### src/rtl/multi_click_stamper.sv
// -----------------------------------------------------------------------------
// multi_click_stamper
//
// Timestamps coincident pulses on N_CHANNELS detector inputs against a
// free-running TIMER_WIDTH counter. Each cycle with at least one enabled hit,
// or with the timer at zero while `operate` is set, produces one record.
// Records are queued in an internal FIFO and presented show-ahead on a
// valid/ready interface. Records that find the FIFO full are dropped, and the
// next record that is stored carries a sticky "lost" flag.
//
// Record layout (DATA_W = TIMER_WIDTH + 2 + N_CHANNELS):
//   [TIMER_WIDTH-1:0]         timestamp (timer value before the edge's update)
//   [TIMER_WIDTH]             wrap flag (timer was zero)
//   [TIMER_WIDTH+1]           lost flag (earlier records were dropped)
//   [DATA_W-1:TIMER_WIDTH+2]  channel hit vector
//
// Ports:
//   clk           sole clock, rising edge
//   reset         synchronous, active-high; overrides every other input
//   channel       synchronised detector pulses
//   channel_mask  1 = channel enabled
//   clear         loads zero into the timer at the next edge
//   operate       enables wrap-marker records
//   out_ready     downstream accepts the current record
//   out_valid     `data` holds a record
//   data          record at the FIFO head, zero when empty
//   fifo_level    total number of buffered records
// -----------------------------------------------------------------------------
module multi_click_stamper #(
  parameter int N_CHANNELS  = 4,
  parameter int TIMER_WIDTH = 36,
  parameter int FIFO_DEPTH  = 8,
  parameter int EDGE_MODE   = 0,
  localparam int DATA_W     = TIMER_WIDTH + 2 + N_CHANNELS,
  localparam int LVL_W      = $clog2(FIFO_DEPTH) + 1
) (
  input  logic                  clk,
  input  logic                  reset,
  input  logic [N_CHANNELS-1:0] channel,
  input  logic [N_CHANNELS-1:0] channel_mask,
  input  logic                  clear,
  input  logic                  operate,
  input  logic                  out_ready,
  output logic                  out_valid,
  output logic [DATA_W-1:0]     data,
  output logic [LVL_W-1:0]      fifo_level
);

  localparam int PTR_W = $clog2(FIFO_DEPTH);

  logic [TIMER_WIDTH-1:0] timer;
  logic [N_CHANNELS-1:0]  channel_q;
  logic [N_CHANNELS-1:0]  hit;
  logic                   lost;
  logic                   wrap;
  logic                   gen;
  logic                   rd;
  logic                   wr;
  logic                   load;
  logic [DATA_W-1:0]      record;

  // Storage behind the output register. Total occupancy is mem_cnt plus the
  // output register, so a record written at edge E reaches the output at E+1.
  logic [DATA_W-1:0]      mem [FIFO_DEPTH];
  logic [PTR_W-1:0]       wr_ptr;
  logic [PTR_W-1:0]       rd_ptr;
  logic [LVL_W-1:0]       mem_cnt;
  logic [DATA_W-1:0]      head;
  logic                   head_valid;

  // NOTE: every signal driven here gets a value on every path, so no latch.
  always_comb begin
    hit = channel & channel_mask;
    if (EDGE_MODE != 0) begin
      hit = channel & ~channel_q & channel_mask;
    end
    wrap       = (timer == '0);
    gen        = (|hit) || (wrap && operate);
    rd         = head_valid && out_ready;
    fifo_level = mem_cnt + LVL_W'(head_valid);
    // A full FIFO still accepts a record when the head leaves in the same cycle.
    wr         = gen && ((fifo_level < LVL_W'(FIFO_DEPTH)) || rd);
    record     = {hit, lost, wrap, timer};
    // Refill the output register whenever it is empty or being consumed.
    load       = (mem_cnt != '0) && (!head_valid || rd);
  end

  // NOTE: state registers use non-blocking assignments so every flop samples
  // the pre-edge values, regardless of statement order.
  always_ff @(posedge clk) begin
    if (reset) begin
      timer      <= '0;
      channel_q  <= '0;
      lost       <= 1'b0;
      wr_ptr     <= '0;
      rd_ptr     <= '0;
      mem_cnt    <= '0;
      head       <= '0;
      head_valid <= 1'b0;
    end else begin
      timer     <= clear ? '0 : timer + TIMER_WIDTH'(1);
      channel_q <= channel;

      // The stored record already carries the sticky flag, so clear it there.
      if (wr) begin
        lost <= 1'b0;
      end else if (gen) begin
        lost <= 1'b1;
      end

      wr_ptr  <= wr_ptr + PTR_W'(wr);
      rd_ptr  <= rd_ptr + PTR_W'(load);
      mem_cnt <= mem_cnt + LVL_W'(wr) - LVL_W'(load);

      if (load) begin
        head       <= mem[rd_ptr];
        head_valid <= 1'b1;
      end else if (rd) begin
        head       <= '0;
        head_valid <= 1'b0;
      end
    end
  end

  // NOTE: the storage array is deliberately not reset; the pointers and count
  // define which entries are meaningful, and this keeps it mappable to RAM.
  always_ff @(posedge clk) begin
    if (wr) begin
      mem[wr_ptr] <= record;
    end
  end

  assign out_valid = head_valid;
  assign data      = head;

endmodule

### config.mk
export PLATFORM = ihp-sg13g2
export DESIGN_NAME = multi_click_stamper
export DESIGN_NICKNAME = d
export VERILOG_FILES = /design/src/rtl/multi_click_stamper.sv
export SDC_FILE = /design/constraint.sdc
export NUM_CORES = 1
export LEC_CHECK = 0
export ABC_AREA = 1
export BUFFER_PORTS_ARGS = -buffer_cell sg13g2_buf_1
export CORE_MARGIN = 20
export CORE_UTILIZATION = 25
export CTS_CLUSTER_SIZE = 4
export DETAILED_ROUTE_END_ITERATION = 16
export HOLD_SLACK_MARGIN = 0.08
export PLACE_DENSITY = 0.38
export SLEW_MARGIN = 10
export SYNTH_ARGS = -nofsm -noshare
export SYNTH_HDL_FRONTEND = slang
export SYNTH_SLANG_ARGS = --single-unit
export TNS_END_PERCENT = 30
### constraint.sdc
create_clock -name clk -period 2.4 [get_ports clk]
set_clock_uncertainty 0.05 [all_clocks]
set_input_delay 0.48 -clock clk [delete_from_list [all_inputs] [get_ports clk]]
set_output_delay 0.48 -clock clk [all_outputs]
set_load 0.005 [all_outputs]
==> results.txt, run 1 <==
----------------------------------------------------
[Finish]
  Count of placed standard cells in the final layout, fillers left out ... 3,041
  Area occupied by multi-input gates ... 0.0127 mm2
  Synthesis-to-finish area growth ... 31.0%
  Final antenna diode count ... 0
  Post-layout util ... 33.3%
  Storage element area ... 0.0209 mm2
  Number of fill cells ... 9,323
  Proportion of layout cells with a drive suffix above 1 ... 8.55%
  Count of nets after finishing ... 3,050

[Placement]
  Total of buffers placed on input and output ports ... 59
  Post-placement cell count ... 2,896
  DP Wirelength ... 62,100 um
  Gp weighted congestion ... 0.472

[Logic synthesis]
  Synthesis warning total ... 1
  Synthesized area divided by synthesized cell count ... 15.8 um2
  Count of unique library cells instantiated by Yosys ... 28
  Register bit total from synthesis ... 426
  Synth area leader ... dfrbpq_1
  Commonest register cell after synthesis ... dfrbpq_1
  Top cells by area, synth ... dfrbpq_1 (58%), o21ai_1 (9.3%), a21oi_1 (6.7%), nand2_1 (6.3%), nand3_1 (4.5%)
  Total standard cell area after synthesis ... 0.0362 mm2
  Top post-synthesis cells by count ... dfrbpq_1 (426), o21ai_1 (371), nand2_1 (313)
  Post-Syn Instances ... 2,290
  Post-synth top area share ... 57.6%
  Most numerous cell in the Yosys netlist ... dfrbpq_1
  Sequential area share after synthesis ... 57.6%

[Setup path]
  CP Data Arrival Time ... 2.53 ns
  CP cell instances ... nand2_2 > nor3_2 > nand4_1 > nor3_2 > nand4_1 > buf_2 > nor3_2 > nand4_1 > nor3_2 > nand4_1 > buf_2 > nor2_2 > nand3_1 > buf_1 > nor3_2 > nand3_1 > nand2_1 > nor2_2
  CP bufs+invs ... 3
  Crit end category ... flip-flop
  CP max-delay cell ... dfrbpq_2
  Largest driver fanout on the critical path ... 5
  Req. time, crit path ... 2.58 ns
  Crit path largest cell delay ... 0.20 ns
  Number of cells on the worst reg-to-reg path ... 18
  Top Family by Delay on Critical Path ... simple AND/OR/NAND/NOR gates
  Start of the worst register-to-register path ... timer[1]$_SDFF_PP0_
  Cell type with the highest occurrence count on the critical path ... nor3_2
  Type of origin of the critical path ... flip-flop
  Reg-to-reg slack, setup ... 0.04 ns
  Critical R2R Capture ... timer[34]$_SDFF_PP0_
  Path type of the worst setup path ... reg2reg

[Worst hold path]
  Terminating pin of the worst hold path ... mem[6][21]$_DFFE_PP_
  Hold wc startpoint ... mem[6][21]$_DFFE_PP_
  Worst min path class ... reg2reg
  Hold Crit Depth ... 2

[Timing]
  Final Hold Vio Count ... 0
  Worst-margin pin slew ... 0.372 ns
  Aggregate negative setup slack ... 0 ns
  RSZ-0062 raised after global routing ... true
  Maximum clock frequency ... 424 MHz
  Final setup violating endpoints ... 0
  Number of max-fanout violations in the final report ... 1
  Headroom to the max-slew limit ... 85.2%
  Final Max Tran Viols ... 0
  Part of the cycle the worst path needs ... 98.2%
  Minimum clock period ... 2.36 ns

[Detailed routing]
  Routed Metal4 length ... 273 um
  DRC marker count from the first detailed-route iteration ... 490
  Final routed wirelength across all metal layers ... 82,200 um
  Detailed-routing iteration count for the pre-antenna-repair pass ... 4
  DRC violation count after routing ... 0
  Final antenna-violating net count ... 0
  Vias ... 16,382
  Wire length on Metal3 ... 38,800 um
  Via density per instance ... 5.39
  Routed length on Metal2 ... 43,100 um
  Routed length per placed instance ... 27.0 um

[Power and ir drop]
  Maximum vdd ir drop ... 20,900 uV
  Total Power ... 27.7 mW
  Total power per unit cell area ... 585 mW/mm2
  Leakage ... 6200 nW

[Floorplanning]
  Die outline width ... 421 um
  Initial Util ... 25.5%
  Die Height ... 421 um
  Die outline area ... 0.177 mm2
  CORE AREA ... 0.142 mm2
  # rows ... 99
  Count of inserted tapcells ... 0
  Number of placed I/O pins ... 60

[Run status]
  Result of the run ... complete, but fails checks
  Violated checks ... max-fanout violations

[CTS]
  CTS root buffer ... buf_16
  CTS tree ... built
  CTS H-tree depth ... 4
  Number of buffers created by CTS ... 124
  Number of hold buffers added after CTS ... 0
  Clk buf depth ... 3
  Clock slew at the register clock pins of the worst setup and hold paths ... 0.02 ns
  Clk sink count ... 426
  Clock Latency Late Sink ... 0.35 ns

[Global routing]
  Most Crowded Layer GR ... Metal2
  Initial antenna violation count ... 0
  Global-route Metal2 utilization ... 13.9%
  Global-route Metal4 utilization ... 0%
  All-Layer GR Usage ... 6.11%
  Vias in the first global route ... 17,433
  Pin count of the biggest net entering global routing ... 17
  Metal3 routing resource usage after global routing ... 10.8%
  Remaining Overflow, GRT ... 0
  Global-route wire length before repair ... 125,000 um

[Run]
  Total of max-cap violations ... 0

----------------------------------------------------
-- registers in the layout, summed over array words and instances, names as in the netlist --
signal     count
timer         36
out_valid      1
mem_cnt        4
lost           1
rd_ptr         3
mem          336
data          42
wr_ptr         3
-- cells by family after synthesis --
group | Yosys count | share of synthesized area (%)
AND/OR/NAND/NOR | 816 | 18.4
AO/OA/AOI/OAI | 639 | 16.0
flip-flops | 426 | 57.6
buffers and inverters | 398 | 7.53
XOR/XNOR | 6 | 0.240
multiplexers | 4 | 0.200
other | 1 | 0.0200
-- cells in the final DEF, fill, tap and decap left out, types with 134 or more instances in the layout --
cell / synthesis / layout
buf_16: 2 / 134
nand2_1: 313 / 310
dfrbpq_1: 426 / 424
a21oi_1: 266 / 266
nand3_1: 179 / 179
o21ai_1: 371 / 371
tiehi: 1 / 426
buf_1: 179 / 305
nor2_1: 155 / 151
inv_1: 187 / 186
-- how the worst max path moves through the flow --
stage	cells past startpoint	to	start
floorplan	17	timer[34]$_SDFF_PP0_	timer[1]$_SDFF_PP0_
global placement	14	timer[34]$_SDFF_PP0_	timer[1]$_SDFF_PP0_
detailed placement	14	timer[34]$_SDFF_PP0_	timer[1]$_SDFF_PP0_
CTS	15	mem[3][26]$_DFFE_PP_	timer[3]$_SDFF_PP0_
global route	18	timer[34]$_SDFF_PP0_	timer[1]$_SDFF_PP0_
finish	18	timer[34]$_SDFF_PP0_	timer[1]$_SDFF_PP0_
-- routing by layer --
metal | vias up | share of wire [%]
Metal5 | - | 0
Metal3 | 71 | 47
Metal1 | 9004 | -
Metal4 | 0 | 0.33
Metal2 | 7307 | 52
-- report_power, final --
| group | internal (mW) | switching, mW |
|---|---|---|
| clock network | 7.76 | 2.93 |
| registers | 12.0 | 0.456 |
| logic | 1.70 | 2.88 |
| total | 21.5 | 6.27 |
-- through the flow --
stage               cell area [um2]  setup WS (ns)  hold slack [ns]
global placement              41400        -0.0613            0.226
floorplan                     39300          0.124            0.216
global route                  47400         -0.176            0.244
detailed placement            41400        -0.0941            0.229
finish                        47400         0.0429            0.232
CTS                           47300         0.0258            0.236
-- worst min-delay path: cells and delay by family (launching register included) --
kind / cells / cell delay, ns
AND/OR/NAND/NOR: 1 / 0.04
AO/OA/AOI/OAI: 1 / 0.04
flip-flops: 1 / 0.17
-- final cells by class --
type                            instances  area share (%)
Inverter                              191            2.24
Multi-Input combinational cell       1465            26.7
Tie cell                              426            6.52
Clock buffer                          129            12.3
Sequential cell                       426            44.0
Timing Repair Buffer                  403            8.14
Clock inverter                          1          0.0153
-- repair_timing --
action / 4_1_cts / 5_1_grt
endpoints found under the setup margin: 73 / 266
setup buffers: 4 / 11
resized for setup: 3 / 19
pin swaps: 3 / 11
Power figures use the tool's default switching activity.
==> inputs of run 2 (changes only) <==
Settings changed: CELL_PAD_IN_SITES_DETAIL_PLACEMENT set to 1, CELL_PAD_IN_SITES_GLOBAL_PLACEMENT set to 1, PLACE_DENSITY 0.38 to 0.45.
==> run 2 against run 1 <==
Net effect: the flow still finishes with violations (max-fanout violations); power is 0.56% higher; die area stayed put; core utilization decreased by 0.11 points; global-route usage increased by 0.26 points; critical path depth is 1 lower; highest routed layer unchanged.
==> results.txt, run 2 (synthesis results as in run 1) <==
----------------------------------------------------
[Timing]
  Maximum clock frequency ... 429 MHz
  Aggregate negative setup slack ... 0 ns
  Final worst-path setup slack ... 0.0690 ns
  Worst-margin pin slew ... 0.400 ns
  Final Hold Slack ... 0.232 ns
  RSZ-0062 raised after global routing ... true
  Minimum clock period ... 2.33 ns
  Final setup violating endpoints ... 0
  Number of max-fanout violations in the final report ... 1
  Final Max Tran Viols ... 0
  Headroom to the max-slew limit ... 84.1%
  Final Hold Vio Count ... 0
  Part of the cycle the worst path needs ... 97.1%

[Setup path]
  Largest driver fanout on the critical path ... 3
  Reg-to-reg slack, setup ... 0.07 ns
  Critical R2R Capture ... timer[34]$_SDFF_PP0_
  Type of origin of the critical path ... flip-flop
  Req. time, crit path ... 2.58 ns
  CP Data Arrival Time ... 2.52 ns
  Path type of the worst setup path ... reg2reg
  Crit end category ... flip-flop
  Start of the worst register-to-register path ... timer[0]$_SDFF_PP0_
  Number of cells on the worst reg-to-reg path ... 17

[Power and ir drop]
  Leakage ... 5970 nW
  Maximum vdd ir drop ... 21,500 uV
  Total power per unit cell area ... 590 mW/mm2
  Total Power ... 27.9 mW

[Worst hold path]
  Terminating pin of the worst hold path ... mem[2][40]$_DFFE_PP_
  Hold wc startpoint ... mem[2][40]$_DFFE_PP_
  Hold Crit Depth ... 2
  Worst min path class ... reg2reg

[Finish]
  Synthesis-to-finish area growth ... 30.5%
  Flip-flop count of the largest register after layout ... 336
  Storage element area ... 0.0209 mm2
  Commonest cells after routing, fill and taps aside ... tiehi (426), dfrbpq_1 (425), o21ai_1 (371)
  Reg with most FFs ... mem
  Proportion of layout cells with a drive suffix above 1 ... 8.72%
  Number of fill cells ... 10,097
  Count of nets after finishing ... 3,058
  Post-layout util ... 33.2%
  Final antenna diode count ... 0
  Area occupied by multi-input gates ... 0.0127 mm2
  Most common cell after layout, fill and taps aside ... tiehi

[CTS]
  Number of hold buffers added after CTS ... 0
  CTS root buffer ... buf_16
  CTS H-tree depth ... 4
  Clock slew at the register clock pins of the worst setup and hold paths ... 0.02 ns
  Clk sink count ... 426
  Clock Latency Late Sink ... 0.35 ns
  Number of buffers created by CTS ... 124
  CTS tree ... built
  Clk buf depth ... 3

[Detailed routing]
  Detailed-routing iteration count for the pre-antenna-repair pass ... 5
  Via density per instance ... 5.43
  Final routed wirelength across all metal layers ... 85,900 um
  DRC marker count from the first detailed-route iteration ... 455
  Vias ... 16,559
  DRC violation count after routing ... 0
  Final antenna-violating net count ... 0
  Routed length per placed instance ... 28.2 um

[Global routing]
  Initial antenna violation count ... 0
  Global-route wire length before repair ... 131,000 um
  Vias in the first global route ... 18,337
  Pin count of the biggest net entering global routing ... 17
  Remaining Overflow, GRT ... 0
  All-Layer GR Usage ... 6.37%

[Floorplanning]
  Initial Util ... 25.5%
  Number of placed I/O pins ... 60
  Die Height ... 421 um
  Count of inserted tapcells ... 0
  CORE AREA ... 0.142 mm2
  # rows ... 99
  Die outline area ... 0.177 mm2
  Die outline width ... 421 um

[Run status]
  Violated checks ... max-fanout violations
  Result of the run ... complete, but fails checks

[Placement]
  Gp weighted congestion ... 0.471
  Total of buffers placed on input and output ports ... 59
  Worst slack at placement ... -0.120 ns
  DP Wirelength ... 64,500 um

[Run]
  Total of max-cap violations ... 0

----------------------------------------------------
## run 2: layout make-up
type,instances,area share [%]
inverters,191,2.25
flip-flops and latches,426,44.2
multi-input cells,1465,26.9
clock buffers,129,12.4
tie cells,426,6.54
repair buffers,411,7.72
clock inverters,1,0.0154
## run 2: worst max-delay path by stage
stage / start / endpoint / slack [ns] / cells after the start
2_1_floorplan: timer[1]$_SDFF_PP0_ / timer[34]$_SDFF_PP0_ / 0.12 / 17
3_3_place_gp: timer[0]$_SDFF_PP0_ / timer[30]$_SDFF_PP0_ / -0.08 / 14
3_5_place_dp: timer[0]$_SDFF_PP0_ / timer[32]$_SDFF_PP0_ / -0.12 / 13
4_1_cts: timer[0]$_SDFF_PP0_ / timer[33]$_SDFF_PP0_ / 0.02 / 15
5_1_grt: timer[0]$_SDFF_PP0_ / timer[34]$_SDFF_PP0_ / -0.13 / 17
6_report: timer[0]$_SDFF_PP0_ / timer[34]$_SDFF_PP0_ / 0.07 / 17
## run 2: routing by layer
| metal | GRT usage [%] | wire length [um] | up-vias |
|---|---|---|---|
| Metal5 | 0 | 0 | - |
| Metal4 | 0 | 443 | 0 |
| Metal3 | 11.3 | 41100 | 51 |
| Metal2 | 14.5 | 44300 | 7492 |
| Metal1 | - | - | 9016 |
## run 2: through the flow
step           cells  cell area [um2]
4_1_cts         3037            47000
3_3_place_gp    2901            41100
6_report        3049            47300
2_1_floorplan   2715            39300
5_1_grt         3049            47300
3_5_place_dp    2901            41100
## run 2: power breakdown
| group | internal (mW) | switching (mW) |
|---|---|---|
| registers | 12.0 | 0.455 |
| clock network | 7.76 | 2.98 |
| logic | 1.75 | 2.95 |
## run 2: critical path, cell delays in order (launching register included)
cell and delay (ns):
dfrbpq_2 0.19, nand2_2 0.08, nor3_2 0.13, nand4_1 0.16, nor3_2 0.13, nand4_1 0.17, nor3_2 0.14, nand4_1 0.17
nor3_2 0.16, nand4_1 0.12, buf_2 0.12, nor2_2 0.08, nand3_1 0.10, buf_4 0.11, nor3_2 0.12, nand3_1 0.11
nand2_2 0.05, nor2_2 0.03
## run 2: timing repair
action	CTS	global route
pin swaps	5	16
setup buffers	6	13
endpoints found under the setup margin	57	228
gates resized for setup	1	28
==> inputs of run 3 (changes only) <==
Settings changed: RECOVER_POWER set to 25.
==> run 3 against run 2 <==
Net effect: the run still ends with max-fanout violations unresolved; die area did not move; critical path type unchanged; flip-flop and latch count unchanged; via count increased by 0.15%; non-clock buffer count unchanged; critical path depth unchanged; final area is essentially flat; sequential power is essentially flat; sequential share of layout area hardly changed; worst hold slack did not move; combinational power is essentially flat; maximum frequency up 0.15%; first-iteration DRC count up 4.0%.
==> results.txt, run 3 (synthesis results as in run 1) <==
----------------------------------------------------
[Setup path]
  Path type of the worst setup path ... reg2reg
  Reg-to-reg slack, setup ... 0.07 ns
  Cell type with the highest occurrence count on the critical path ... nor3_2
  Startpoint of the most critical setup path ... timer[0]$_SDFF_PP0_
  Crit end category ... flip-flop
  Type of origin of the critical path ... flip-flop
  Crit path largest cell delay ... 0.19 ns
  CP bufs+invs ... 2
  CP Data Arrival Time ... 2.51 ns
  Critical path depth ... 17
  Largest driver fanout on the critical path ... 3
  CP cell instances ... nand2_2 > nor3_2 > nand4_1 > nor3_2 > nand4_1 > nor3_2 > nand4_1 > nor3_2 > nand4_1 > buf_2 > nor2_2 > nand3_1 > buf_4 > nor3_2 > nand3_1 > nand2_2 > nor2_2
  CP max-delay cell ... dfrbpq_2
  Start of the worst register-to-register path ... timer[0]$_SDFF_PP0_
  Req. time, crit path ... 2.59 ns
  Number of cells on the worst reg-to-reg path ... 17
  Top Family by Delay on Critical Path ... simple AND/OR/NAND/NOR gates

[Worst hold path]
  Hold Crit Depth ... 2
  Hold wc startpoint ... mem[2][40]$_DFFE_PP_
  Worst min path class ... reg2reg

[CTS]
  Number of buffers created by CTS ... 124
  CTS H-tree depth ... 4
  CTS tree ... built
  Clk buf depth ... 3
  Clock Latency Late Sink ... 0.35 ns
  CTS root buffer ... buf_16
  Clock slew at the register clock pins of the worst setup and hold paths ... 0.02 ns
  Number of hold buffers added after CTS ... 0
  Clk sink count ... 426

[Finish]
  Fin area ... 0.0473 mm2
  Count of placed standard cells in the final layout, fillers left out ... 3,049
  Final antenna diode count ... 0
  Proportion of layout cells with a drive suffix above 1 ... 8.59%
  Most common cell after layout, fill and taps aside ... tiehi
  Commonest cells after routing, fill and taps aside ... tiehi (426), dfrbpq_1 (425), o21ai_1 (371)
  Synthesis-to-finish area growth ... 30.5%
  Flip-flop count of the largest register after layout ... 336
  Count of nets after finishing ... 3,058
  Reg with most FFs ... mem

[Floorplanning]
  CORE AREA ... 0.142 mm2
  Initial Util ... 25.5%
  Die Height ... 421 um
  # rows ... 99
  Count of inserted tapcells ... 0
  Die outline width ... 421 um
  Die outline area ... 0.177 mm2
  Number of placed I/O pins ... 60

[Timing]
  Worst-margin pin slew ... 0.402 ns
  Final setup violating endpoints ... 0
  Maximum clock frequency ... 430 MHz
  Final Hold Vio Count ... 0
  Final Hold Slack ... 0.232 ns
  Final worst-path setup slack ... 0.0724 ns
  Final Max Tran Viols ... 0
  Headroom to the max-slew limit ... 84.0%
  RSZ-0062 raised after global routing ... true
  Part of the cycle the worst path needs ... 97.0%
  Minimum clock period ... 2.33 ns
  Number of max-fanout violations in the final report ... 1

[Run status]
  Violated checks ... max-fanout violations
  Result of the run ... complete, but fails checks

[Placement]
  DP Wirelength ... 64,500 um
  Cell area reported after detailed placement ... 0.0411 mm2
  Worst slack at placement ... -0.120 ns
  Post-placement cell count ... 2,901
  Total of buffers placed on input and output ports ... 59
  Gp weighted congestion ... 0.471

[Power and ir drop]
  Maximum vdd ir drop ... 21,500 uV
  Total power per unit cell area ... 590 mW/mm2
  Leakage ... 5970 nW

[Detailed routing]
  Final routed wirelength across all metal layers ... 85,800 um
  Detailed-routing iteration count for the pre-antenna-repair pass ... 5
  Vias ... 16,584
  Routed length per placed instance ... 28.2 um
  Final antenna-violating net count ... 0
  Via density per instance ... 5.44
  DRC violation count after routing ... 0
  DRC marker count from the first detailed-route iteration ... 473

[Global routing]
  Remaining Overflow, GRT ... 0
  All-Layer GR Usage ... 6.37%
  Pin count of the biggest net entering global routing ... 17
  Vias in the first global route ... 18,337
  Global-route wire length before repair ... 131,000 um
  Initial antenna violation count ... 0

[Run]
  Total of max-cap violations ... 0

----------------------------------------------------
run 3: cell types whose count changed in the layout (fill, tap and decap cells not counted):
cell,previous run,this run
buf_2,50,47
buf_1,312,316
buf_4,27,26
run 3: area by class of cell:
class / instances / area, um2
multi-input combinational: 1465 / 12700
fill: 10099 / 95000
clock inverter: 1 / 7.26
sequential: 426 / 20900
clock buffer: 129 / 5850
inverter: 191 / 1060
tie: 426 / 3090
timing repair buffer: 411 / 3640
run 3: metal layers:
layer | wire, um | vias to the layer above | track usage [%]
Metal3 | 41100 | 56 | 11.3
Metal4 | 459 | 0 | 0
Metal5 | 0 | - | 0
Metal1 | - | 9018 | -
Metal2 | 44200 | 7510 | 14.5
run 3: what timing repair did:
action | in CTS | in global routing
pin swaps | 5 | 16
gates resized for setup | 1 | 28
setup buffers | 6 | 13
endpoints found under the setup margin | 57 | 228
run 3: worst register-to-register path: stages (launching register included):
cell      delay (ns)
dfrbpq_2        0.19
nand2_2         0.08
nor3_2          0.13
nand4_1         0.16
nor3_2          0.13
nand4_1         0.17
nor3_2          0.14
nand4_1         0.17
nor3_2          0.16
nand4_1         0.12
buf_2           0.12
nor2_2          0.08
nand3_1         0.10
buf_4           0.11
nor3_2          0.12
nand3_1         0.11
nand2_2         0.05
nor2_2          0.03
run 3: stage by stage:
| stage | setup TNS (ns) | total power, mW | util [%] |
|---|---|---|---|
| after floorplan | 0 | 15.2 | - |
| after global placement | -0.277 | 17.3 | 28.9 |
| after detailed placement | -2.38 | 17.4 | 28.9 |
| after CTS | 0 | 28.3 | 33.1 |
| after global routing | -0.925 | 29.3 | 33.2 |
| final | 0 | 27.9 | 33.2 |
run 3: path summary, 6_finish.rpt:
path | to
worst max-delay path | timer[34]$_SDFF_PP0_
worst min-delay path | mem[2][40]$_DFFE_PP_
worst max register to register | timer[34]$_SDFF_PP0_
worst min register to register | mem[2][40]$_DFFE_PP_
run 3: power breakdown:
group	switching [mW]	internal [mW]
combinational	2.95	1.74
sequential	0.455	12.0
clock	2.98	7.76
total	6.38	21.5
